File: src/rtl/rwt_tag_stream_arbiter.sv
// Merges a sample data stream and a tag stream into one escape-flagged output stream.
// Tags get bounded priority over waiting data; tags and escape-colliding data are flagged.
module rwt_tag_stream_arbiter #(
    parameter int DWIDTH        = 64,
    parameter int MAX_TAG_BURST = 4,
    parameter int CWIDTH        = 16
) (
    input  logic              clk,
    input  logic              areset,
    input  logic              enable,
    input  logic [DWIDTH-1:0] tag_escape,
    output logic              s_data_ready,
    input  logic              s_data_valid,
    input  logic [DWIDTH-1:0] s_data_data,
    input  logic              s_data_last,
    output logic              s_tag_ready,
    input  logic              s_tag_valid,
    input  logic [DWIDTH-1:0] s_tag_data,
    input  logic              m_axi_ready,
    output logic              m_axi_valid,
    output logic              m_axi_escape,
    output logic [DWIDTH-1:0] m_axi_data,
    output logic              m_axi_last,
    output logic [CWIDTH-1:0] tag_sent_count,
    output logic [CWIDTH-1:0] tag_drop_count,
    output logic [CWIDTH-1:0] collision_count
);

    localparam int BW = $clog2(MAX_TAG_BURST + 1);
    localparam logic [BW-1:0] BURST_MAX = BW'(MAX_TAG_BURST);

    function automatic logic [CWIDTH-1:0] sat_inc(input logic [CWIDTH-1:0] v);
        if (&v) begin
            return v;
        end else begin
            return v + CWIDTH'(1'b1);
        end
    endfunction

    logic              m_valid_r;
    logic              m_escape_r;
    logic [DWIDTH-1:0] m_data_r;
    logic              m_last_r;
    logic [BW-1:0]     burst_cnt_r;
    logic [CWIDTH-1:0] tag_sent_r;
    logic [CWIDTH-1:0] tag_drop_r;
    logic [CWIDTH-1:0] collision_r;

    logic load_s;
    logic sel_tag_s;
    logic sel_data_s;
    logic collision_s;
    logic drop_s;

    assign load_s      = !m_valid_r | m_axi_ready;
    assign collision_s = (s_data_data == tag_escape);
    assign drop_s      = !enable & s_tag_valid;

    // Source selection: tag first while under the burst limit, then data, then a lone tag.
    always_comb begin
        sel_tag_s  = 1'b0;
        sel_data_s = 1'b0;
        if (enable && s_tag_valid && (burst_cnt_r < BURST_MAX)) begin
            sel_tag_s = 1'b1;
        end else if (s_data_valid) begin
            sel_data_s = 1'b1;
        end else if (enable && s_tag_valid) begin
            sel_tag_s = 1'b1;
        end else begin
            sel_tag_s  = 1'b0;
            sel_data_s = 1'b0;
        end
    end

    // Handshakes are blocked during reset; a disabled tag input always drains.
    assign s_data_ready = !areset & load_s & sel_data_s;
    assign s_tag_ready  = !enable | (!areset & load_s & sel_tag_s);

    // Output word register, held stable while the consumer stalls.
    always_ff @(posedge clk or posedge areset) begin
        if (areset) begin
            m_valid_r  <= 1'b0;
            m_escape_r <= 1'b0;
            m_data_r   <= '0;
            m_last_r   <= 1'b0;
        end else if (load_s) begin
            if (sel_tag_s) begin
                m_valid_r  <= 1'b1;
                m_escape_r <= 1'b1;
                m_data_r   <= s_tag_data;
                m_last_r   <= 1'b0;
            end else if (sel_data_s) begin
                m_valid_r  <= 1'b1;
                m_escape_r <= collision_s;
                m_data_r   <= s_data_data;
                m_last_r   <= s_data_last;
            end else begin
                m_valid_r  <= 1'b0;
            end
        end
    end

    // Consecutive-tag counter; any data load reopens the tag window.
    always_ff @(posedge clk or posedge areset) begin
        if (areset) begin
            burst_cnt_r <= '0;
        end else if (load_s && sel_tag_s) begin
            if (burst_cnt_r != BURST_MAX) begin
                burst_cnt_r <= burst_cnt_r + BW'(1'b1);
            end
        end else if (load_s && sel_data_s) begin
            burst_cnt_r <= '0;
        end
    end

    // Saturating statistics, updated on the edge of the load or drop they count.
    always_ff @(posedge clk or posedge areset) begin
        if (areset) begin
            tag_sent_r  <= '0;
            tag_drop_r  <= '0;
            collision_r <= '0;
        end else begin
            if (load_s && sel_tag_s) begin
                tag_sent_r <= sat_inc(tag_sent_r);
            end
            if (drop_s) begin
                tag_drop_r <= sat_inc(tag_drop_r);
            end
            if (load_s && sel_data_s && collision_s) begin
                collision_r <= sat_inc(collision_r);
            end
        end
    end

    assign m_axi_valid     = m_valid_r;
    assign m_axi_escape    = m_escape_r;
    assign m_axi_data      = m_data_r;
    assign m_axi_last      = m_last_r;
    assign tag_sent_count  = tag_sent_r;
    assign tag_drop_count  = tag_drop_r;
    assign collision_count = collision_r;

endmodule

File: config.mk
export PLATFORM = asap7
export DESIGN_NAME = rwt_tag_stream_arbiter
export DESIGN_NICKNAME = d
export VERILOG_FILES = /design/src/rtl/rwt_tag_stream_arbiter.sv
export SDC_FILE = /design/constraint.sdc
export NUM_CORES = 1
export LEC_CHECK = 0
export BUFFER_PORTS_ARGS = -buffer_cell BUFx4_ASAP7_75t_R
export CAP_MARGIN = 20
export CORE_UTILIZATION = 34
export CORNER = TC
export DETAILED_ROUTE_END_ITERATION = 10
export GPL_ROUTABILITY_DRIVEN = 0
export PLACE_DENSITY = 0.61
export SYNTH_ARGS = -nofsm -noshare
export SYNTH_HDL_FRONTEND = slang
export SYNTH_SLANG_ARGS = --single-unit
File: constraint.sdc
# times in ps, capacitances in fF
create_clock -name clk -period 1120 [get_ports clk]
set_input_delay 280 -clock clk [delete_from_list [all_inputs] [get_ports clk]]
set_output_delay 280 -clock clk [all_outputs]
set_load 5 [all_outputs]
==> metrics.md, run 1 <==
| Metric | Value |
|---|---|
| Ys async rst share | 100% |
| Antenna Nets Post-Route | 0 |
| Util after Layout | 49.4% |
| Top post-synthesis cells by area | DFFASRHQNx1 43%, XNOR2x2 13%, INVx1 7.9%, OA211x2 7.2%, AOI21x1 7.1% |
| Commonest cells post-synth | 190 x INVx1, 118 x DFFASRHQNx1, 87 x XNOR2x2 |
| Hold Path Origin | m_axi_data[21] |
| Crit path DAT | 540 ps |
| Fin Setup TNS | 0 ps |
| Worst vdd ir | 861 uV |
| Ys Warns | 1 |
| Most instantiated library cell after synthesis | INVx1 |
| Mapped Cells | 759 |
| DR vias | 8376 |
| Layout cell share with drive strength beyond 1 | 45.5% |
| Clk root buf | BUFx4 |
| Worst Setup Start Kind | input port |
| #FFs+latches synth | 118 |
| Final setup margin | 300 ps |
| CP Class | in2out |
| P&R area growth vs syn | 42.2% |
| Clock transition at path regs | 16 ps |
| Post_cts resized | 0 |
| Cell variety after synth | 29 |
| Post-synth top area share | 42.6% |
| Final hold vios | 0 |
| Worst-Skew Late Latency | 83 ps |
| Avg Cell Area, Syn | 0.138 um^2 |
| TritonCTS clock tree | done |
| F_max | 1220 MHz |
| Clock skew | 6.07 ps |
| CP Capture Type | primary output |
| I/O pins | 316 |
| Setup crit end | s_tag_ready |
| Pwr Density | 2980 nW/um^2 |
| Post-CTS Setup Bufs | 0 |
| Synthesized cell area | 105 um^2 |
| GR Overflow Total | 0 |
| Initial Util | 34.7% |
| CP Data Required Time | 840 ps |
| Hold_buf cts | 0 |
| Worst-Margin Slew | 277 ps |
| Crit share post-route | 73.2% |
| Sequential-to-total area share from yosys stat | 42.6% |
| # DRC | 0 |
| Slew margin rel. | 13.4% |
| Die Width | 19.6 um |
| Core box area | 302 um^2 |
| Setup Viol. Count Final | 0 |
| Unrepaired setup endpoints after global routing | false |
| Placed Area | 144 um^2 |
| Die Area | 383 um^2 |
| Worst r2r src | burst_cnt_r[2] |
| Num CTS Buffers | 17 |
| Num rows | 64 |
| Drt first pass iters | 4 |
| Vert. Die Dim | 19.6 um |
| Largest net degree at the start of global routing | 94 |
| Vias in the first global route | 7936 |
| Global-route wire length before repair | 4460 um |
| CTS sink cnt | 118 |
| First DRT Iteration DRCs | 172 |
| N_diodes | 0 |
| R2R setup slack | 683 ps |
| Fin nets | 1382 |
| CP max FO | 42 |
| Status | finished, final reports clean |
| Gr usage total | 9.49% |
| H-tree levels | 4 |
| DRT Wirelength | 2980 um |
| Clock tree buffer depth | 2 |
| Type of the most critical hold path | reg2reg |
| Most used DFF post-synth | DFFASRHQNx1 |
| Detail Placement HPWL | 2390 um |
| Setup WS pre-CTS | 295 ps |
| Vias per cell | 6.33 |
| WL per Instance | 2.25 um |
| Count of final max-slew check failures | 0 |
| Max-cap viol count | 0 |
| Final instance area | 149 um^2 |
| R2R Path End | m_axi_data[59] |
| Leakage | 121 nW |
| Port bufs | 315 |
| Largest area contributor in the synthesized netlist | DFFASRHQNx1 |
| R2R depth | 7 |
| Tmin final | 820 ps |
| Worst Setup SP | s_tag_valid |
## cells in the final DEF, fill, tap and decap left out, types with 2 or more instances in the layout
cell         instances
NAND2x1             68
OA21x2               5
OR4x1               14
OR3x2                3
AO21x1               9
XNOR2x1             15
OR2x2                9
TIEHIx1            118
BUFx4              316
XNOR2x2             87
AND4x1              12
OAI21x1              6
DFFASRHQNx1        118
AND5x1               8
AND4x2               6
OA211x2             65
AND2x2               5
INVx3                5
OR5x1                4
AO21x2               2
AND3x2               8
BUFx3                3
BUFx10              17
OR3x1               11
NOR2x1              11
INVx5                3
AND3x1               4
INVx1              189
INVx6                3
AOI21x1             64
## kinds of logic after synthesis
kind of cell	count (synthesis)	synth area share, %
AOI/OAI and AO/OA	152	16.5
and+or+nand+nor	165	14.9
other	1	0.0417
buffers and inverters	221	10.2
xor gates and xnor gates	102	15.8
DFF	118	42.6
## layer usage
metal	wire length (um)	vias up	track usage [%]
M7	0	-	0
M6	0	0	0
M5	302	0	5.92
M4	312	203	4.29
M3	1240	534	16.3
M2	1120	4519	20.9
M1	-	3120	-
## through the flow
stage               hold WS, ps  power, mW  cells
finish                     57.3      0.445   1324
global route               58.5      0.460   1324
CTS                        57.5      0.449   1324
detailed placement         57.8      0.313   1292
floorplan                  56.0      0.248    876
global placement           57.4      0.312   1292
## worst max-delay path, stage by stage
cell,delay [ps]
BUFx4,24
NAND2x1,15
AO21x2,80
NOR2x1,72
AO21x1,35
BUFx4,31
## cell type report
type | count | area, um^2
Clock buffer | 20 | 3.82
Fill cell | 1640 | 153
Clock inverter | 12 | 1.36
Timing Repair Buffer | 319 | 32.6
Multi-Input combinational cell | 419 | 49.5
Tie cell | 118 | 5.16
Tap cell | 128 | 3.73
Sequential cell | 118 | 44.7
Inverter | 190 | 8.34
## sequential cells by signal, indices dropped and copies added, names as in the netlist
signal	count
burst_cnt_r	3
collision_count	16
m_axi_data	64
m_axi_escape	1
m_axi_last	1
m_axi_valid	1
tag_drop_count	16
tag_sent_count	16
## worst min path at each step
stage	endpoint	slack, ps	cells after the start
after floorplan	m_axi_data[0]	56	1
after global placement	m_axi_data[32]	57	1
after detailed placement	m_axi_data[35]	58	1
after CTS	m_axi_data[21]	57	1
after global routing	m_axi_data[13]	58	1
final	m_axi_data[21]	57	1
## report_power, final
group | switching [mW] | internal, mW
sequential | 0.0173 | 0.132
clock | 0.0595 | 0.0757
combinational | 0.0818 | 0.0782
Power figures use the tool's default switching activity.
==> inputs of run 2 (changes only) <==
Clock period 1120 ps to 770 ps, I/O delays scaled along.
==> run 2 against run 1 <==
  * Largest power group unchanged
  * Worst setup slack got worse by 81 ps
  * Core utilization about the same
  * First-iteration DRC count up 12%
  * Design area barely moved
  * Non-clock buffer count grew 1
  * Die area stayed put
  * Via count grew 0.85%
  * Clock skew about the same
  * The run now ends with max-slew violations unresolved
  * Sequential share of layout area about the same
  * Clock-buffer cell count decreased by 1
  * Critical path type unchanged
  * Global-route usage increased by 0.27 points
==> metrics.md, run 2 (synthesized netlist as in run 1, its figures left out) <==
| Metric | Value |
|---|---|
| P&R area growth vs syn | 42.3% |
| GR Overflow Total | 0 |
| Post-CTS Setup Bufs | 0 |
| M3 Routed Length | 1270 um |
| Global-route wire length before repair | 4540 um |
| TritonCTS clock tree | done |
| Worst vdd ir | 1380 uV |
| Crit path DAT | 358 ps |
| WL per Instance | 2.32 um |
| Die Width | 19.6 um |
| GR Layer Usage M3 | 16.7% |
| Max reg flops | 64 |
| Hold_buf cts | 0 |
| Layout cell share with drive strength beyond 1 | 45.5% |
| H-tree levels | 4 |
| First DRT Iteration DRCs | 192 |
| Vias per cell | 6.38 |
| CP Data Required Time | 578 ps |
| Filler cells | 1682 |
| Most common cell after layout, fill and taps aside | BUFx4 |
| Worst-Margin Slew | 343 ps |
| Die Area | 383 um^2 |
| Fin nets | 1383 |
| Gr usage total | 9.75% |
| # DRC | 0 |
| DR vias | 8447 |
| CP max FO | 7 |
| Port bufs | 315 |
| Pwr Density | 4340 nW/um^2 |
| CP Capture Type | primary output |
| Unrepaired setup endpoints after global routing | false |
| Placed Cells | 1293 |
| F_max | 1810 MHz |
| Worst Setup Start Kind | input port |
| Core box area | 302 um^2 |
| Global Route M4 Usage | 4.63% |
| Clock tree buffer depth | 2 |
| Vert. Die Dim | 19.6 um |
| Leakage | 121 nW |
| Hold Path Stages | 1 |
| Register Area | 44.7 um^2 |
| N_diodes | 0 |
| Worst-Skew Late Latency | 85 ps |
| Tmin final | 551 ps |
| Slew margin rel. | -7.04% |
| Count of final max-slew check failures | 40 |
| Final hold vios | 0 |
| Area of the multi-input gates | 49.5 um^2 |
| CTS sink cnt | 118 |
| Drt first pass iters | 4 |
| Num rows | 64 |
| Non-Filler Instances | 1325 |
| R2R depth | 6 |
| Vias in the first global route | 7875 |
| Routing usage on M2 | 21.5% |
| Initial Util | 34.7% |
| DRT Wirelength | 3080 um |
| CP Class | in2out |
| Num CTS Buffers | 17 |
| Setup Viol. Count Final | 0 |
| Clock skew | 6.10 ps |
| Commonest non-fill, non-tap cells in the layout | 316 x BUFx4, 189 x INVx1, 118 x DFFASRHQNx1, 118 x TIEHIx1, 87 x XNOR2x2 |
| Routed M4 length | 344 um |
| Largest net degree at the start of global routing | 130 |
| Max-cap viol count | 0 |
| Violated checks | max-slew violations |
| Post_cts resized | 0 |
| I/O pins | 316 |
| Crit share post-route | 71.6% |
| Detail Placement HPWL | 2450 um |
| Busiest layer in global routing | M2 |
| Antenna Nets Post-Route | 0 |
| Status | finished with violations |
| Type of the most critical hold path | reg2reg |
| Clock transition at path regs | 16 ps |
| Wl on M2 | 1160 um |
| Clk root buf | BUFx4 |
| Fin Setup TNS | 0 ps |
[run 2: cell count changes in the layout (fill, tap and decap cells not counted), sizes merged]
cell / delta
INV: +1
[run 2: critical path, cell delays in order]
cell     delay [ps]
BUFx4            24
NAND2x1          16
AO21x2           30
NOR2x1           34
AO21x1           29
BUFx4            31
[run 2: worst paths after layout]
kind | startpoint | end | slack (ps)
worst min register to register | m_axi_data[2] | m_axi_data[2] | 57
min in group asynchronous | areset | tag_sent_count[4] | 130
worst min-delay path | m_axi_data[2] | m_axi_data[2] | 57
max in group asynchronous | areset | m_axi_data[16] | 505
worst max register to register | burst_cnt_r[2] | m_axi_data[52] | 367
worst max-delay path | s_tag_valid | s_tag_ready | 219
[run 2: area by class of cell]
type	instances	area share (%)
clock buffer	19	2.51
clock inverter	13	0.928
inverter	190	5.59
multi-input combinational	419	33.2
sequential	118	30.0
tap	128	2.50
tie	118	3.46
timing repair buffer	320	21.9
[run 2: per-layer routing]
metal	part of all wire (%)	vias to the layer above
M1	-	3122
M3	41	575
M5	9.7	0
M2	38	4547
M7	0	-
M6	0	0
M4	11	203
[run 2: report_power, final]
| group | total [mW] | internal (mW) | leakage, nW | switching [mW] |
|---|---|---|---|---|
| clock | 0.196 | 0.109 | 6.97 | 0.0875 |
| sequential | 0.217 | 0.192 | 21.7 | 0.0251 |
| combinational | 0.234 | 0.114 | 92.2 | 0.120 |
| total | 0.647 | 0.415 | 121 | 0.232 |
[run 2: per-stage QoR]
stage | hold slack, ps | util, % | setup WS (ps) | area (um^2) | power [mW]
floorplan | 56.0 | - | 123 | 110 | 0.360
global placement | 57.4 | 47.7 | 208 | 144 | 0.455
detailed placement | 57.8 | 47.7 | 210 | 144 | 0.456
CTS | 57.4 | 49.4 | 218 | 149 | 0.652
global route | 58.4 | 49.4 | 213 | 149 | 0.668
finish | 56.7 | 49.4 | 219 | 149 | 0.647
==> inputs of run 3 (changes only) <==
Settings changed: PLACE_DENSITY 0.61 to 0.63.
Clock period 770 ps to 470 ps, I/O delays scaled along.
==> run 3 against run 2 <==
  * The run now ends clean
  * Wire length is 0.32% lower
  * Sequential power is 64% higher
  * Design area is 0.51% higher
  * Clock power is 65% higher
  * Critical endpoint unchanged
  * Largest cell class unchanged
==> metrics.md, run 3 (synthesized netlist as in run 1, its figures left out) <==
| Metric | Value |
|---|---|
| Status | finished, final reports clean |
| Clock power share | 30.4% |
| Drt first pass iters | 4 |
| Type of the most critical hold path | in2async |
| Hold_buf cts | 0 |
| P_int | 681 uW |
| Initial Util | 34.7% |
| Clock skew | 5.73 ps |
| DRT Wirelength | 3070 um |
| Switching Fraction | 35.9% |
| F_max | 2410 MHz |
| Worst-Margin Slew | 238 ps |
| Slowest cell on crit path | DFFASRHQNx1 |
| Setup Viol. Count Final | 0 |
| Pwr Density | 7080 nW/um^2 |
| Final hold vios | 0 |
| Worst Setup Start Kind | flip-flop |
| Slew margin rel. | 25.5% |
| CP Data Required Time | 353 ps |
| Antenna Nets Post-Route | 0 |
| Post-CTS Setup Bufs | 0 |
| Global-route wire length before repair | 4520 um |
| Crit path DAT | 298 ps |
| Core box area | 302 um^2 |
| Max-cap viol count | 0 |
| Power, Total | 1.06 mW |
| Clk root buf | BUFx4 |
| H-tree levels | 4 |
| Fin nets | 1390 |
| WL per Instance | 2.30 um |
| Crit-path cells | INVx1 -> AO21x2 -> NOR2x1 -> AO21x1 -> BUFx4 |
| # DRC | 0 |
| Gr usage total | 9.66% |
| Crit share post-route | 88.3% |
| Vert. Die Dim | 19.6 um |
| CP max FO | 8 |
| Unrepaired setup endpoints after global routing | false |
| Die Area | 383 um^2 |
| N_diodes | 0 |
| Count of final max-slew check failures | 0 |
| CTS sink cnt | 118 |
| Comb power frac | 36.1% |
| Worst vdd ir | 2400 uV |
| Post_cts resized | 0 |
| Clock tree buffer depth | 2 |
| TritonCTS clock tree | done |
| GR Overflow Total | 0 |
| Num CTS Buffers | 17 |
| Port bufs | 315 |
| Largest stage delay, worst path | 64 ps |
| CP Capture Type | primary output |
| Worst-Skew Late Latency | 84 ps |
| Vias per cell | 6.37 |
| Leakage | 122 nW |
| Clock transition at path regs | 15 ps |
| Max reg flops | 64 |
| Tmin final | 415 ps |
| Largest net degree at the start of global routing | 97 |
| Commonest non-fill, non-tap cells in the layout | 316 x BUFx4, 189 x INVx1, 118 x DFFASRHQNx1, 118 x TIEHIx1, 87 x XNOR2x2 |
| Layout cell share with drive strength beyond 1 | 45.8% |
| Die Width | 19.6 um |
| Fin Setup TNS | 0 ps |
| Filler cells | 1621 |
| Vias in the first global route | 8047 |
| I/O pins | 316 |
| P&R area growth vs syn | 43.0% |
| Num rows | 64 |
| Sequential share of power | 33.5% |
| Most common cell after layout, fill and taps aside | BUFx4 |
| First DRT Iteration DRCs | 176 |
| DR vias | 8490 |
| Switching power total | 382 uW |
| CP Class | reg2out |
| Detail Placement HPWL | 2480 um |
[run 3: power by group through the flow]
| stage | clock network (mW) | logic [mW] | registers, mW |
|---|---|---|---|
| 5_1_grt | 0.338 | 0.400 | 0.359 |
| 4_1_cts | 0.330 | 0.387 | 0.356 |
| 6_report | 0.323 | 0.384 | 0.356 |
| 2_1_floorplan | 0 | 0.233 | 0.356 |
| 3_5_place_dp | 0 | 0.387 | 0.361 |
| 3_3_place_gp | 0 | 0.385 | 0.361 |
[run 3: worst max-delay path: cells and delay by family, from the launching register on]
family / cells / cell delay (ps)
AND/OR/NAND/NOR: 1 / 36
AO/OA/AOI/OAI: 2 / 66
flip-flops: 1 / 64
buffers and inverters: 2 / 48
[run 3: cell type report]
| cell class | count | area (um^2) | share of cell area [%] |
|---|---|---|---|
| Tap cell | 128 | 3.73 | 2.49 |
| Clock inverter | 12 | 1.37 | 0.914 |
| Inverter | 190 | 8.34 | 5.56 |
| Multi-Input combinational cell | 419 | 49.5 | 33.0 |
| Tie cell | 118 | 5.16 | 3.44 |
| Sequential cell | 118 | 44.7 | 29.8 |
| Timing Repair Buffer | 327 | 33.4 | 22.2 |
| Clock buffer | 20 | 3.79 | 2.53 |
[run 3: metal layers]
| metal | routed length [um] | track usage [%] |
|---|---|---|
| M7 | 0 | 0 |
| M6 | 0 | 0 |
| M5 | 307 | 5.96 |
| M4 | 335 | 4.48 |
| M3 | 1310 | 17.0 |
| M2 | 1110 | 20.8 |
[run 3: worst paths after layout]
kind                                          from                   to  slack [ps]  cells after the start
max in group asynchronous                   areset       m_axi_data[48]         281                      3
worst max-delay path                burst_cnt_r[2]          s_tag_ready          55                      5
min in group clk                    m_axi_data[10]       m_axi_data[10]          57                      1
worst max register to register  collision_count[1]  collision_count[12]          79                      7
worst min register to register      m_axi_data[10]       m_axi_data[10]          57                      1
worst min-delay path                        areset    tag_sent_count[7]          46                      2
[run 3: per-stage QoR]
step                      worst slack [ps]  instances  hold slack (ps)  instance area [um^2]  util [%]
after floorplan                       41.2        876             56.0                   110         -
after global placement                30.0       1300             57.3                   145      47.9
final                                 54.8       1332             46.1                   150      49.6
after global routing                  37.4       1332             41.7                   150      49.6
after detailed placement              27.8       1300             57.8                   145      47.9
after CTS                             45.6       1332             45.4                   150      49.6
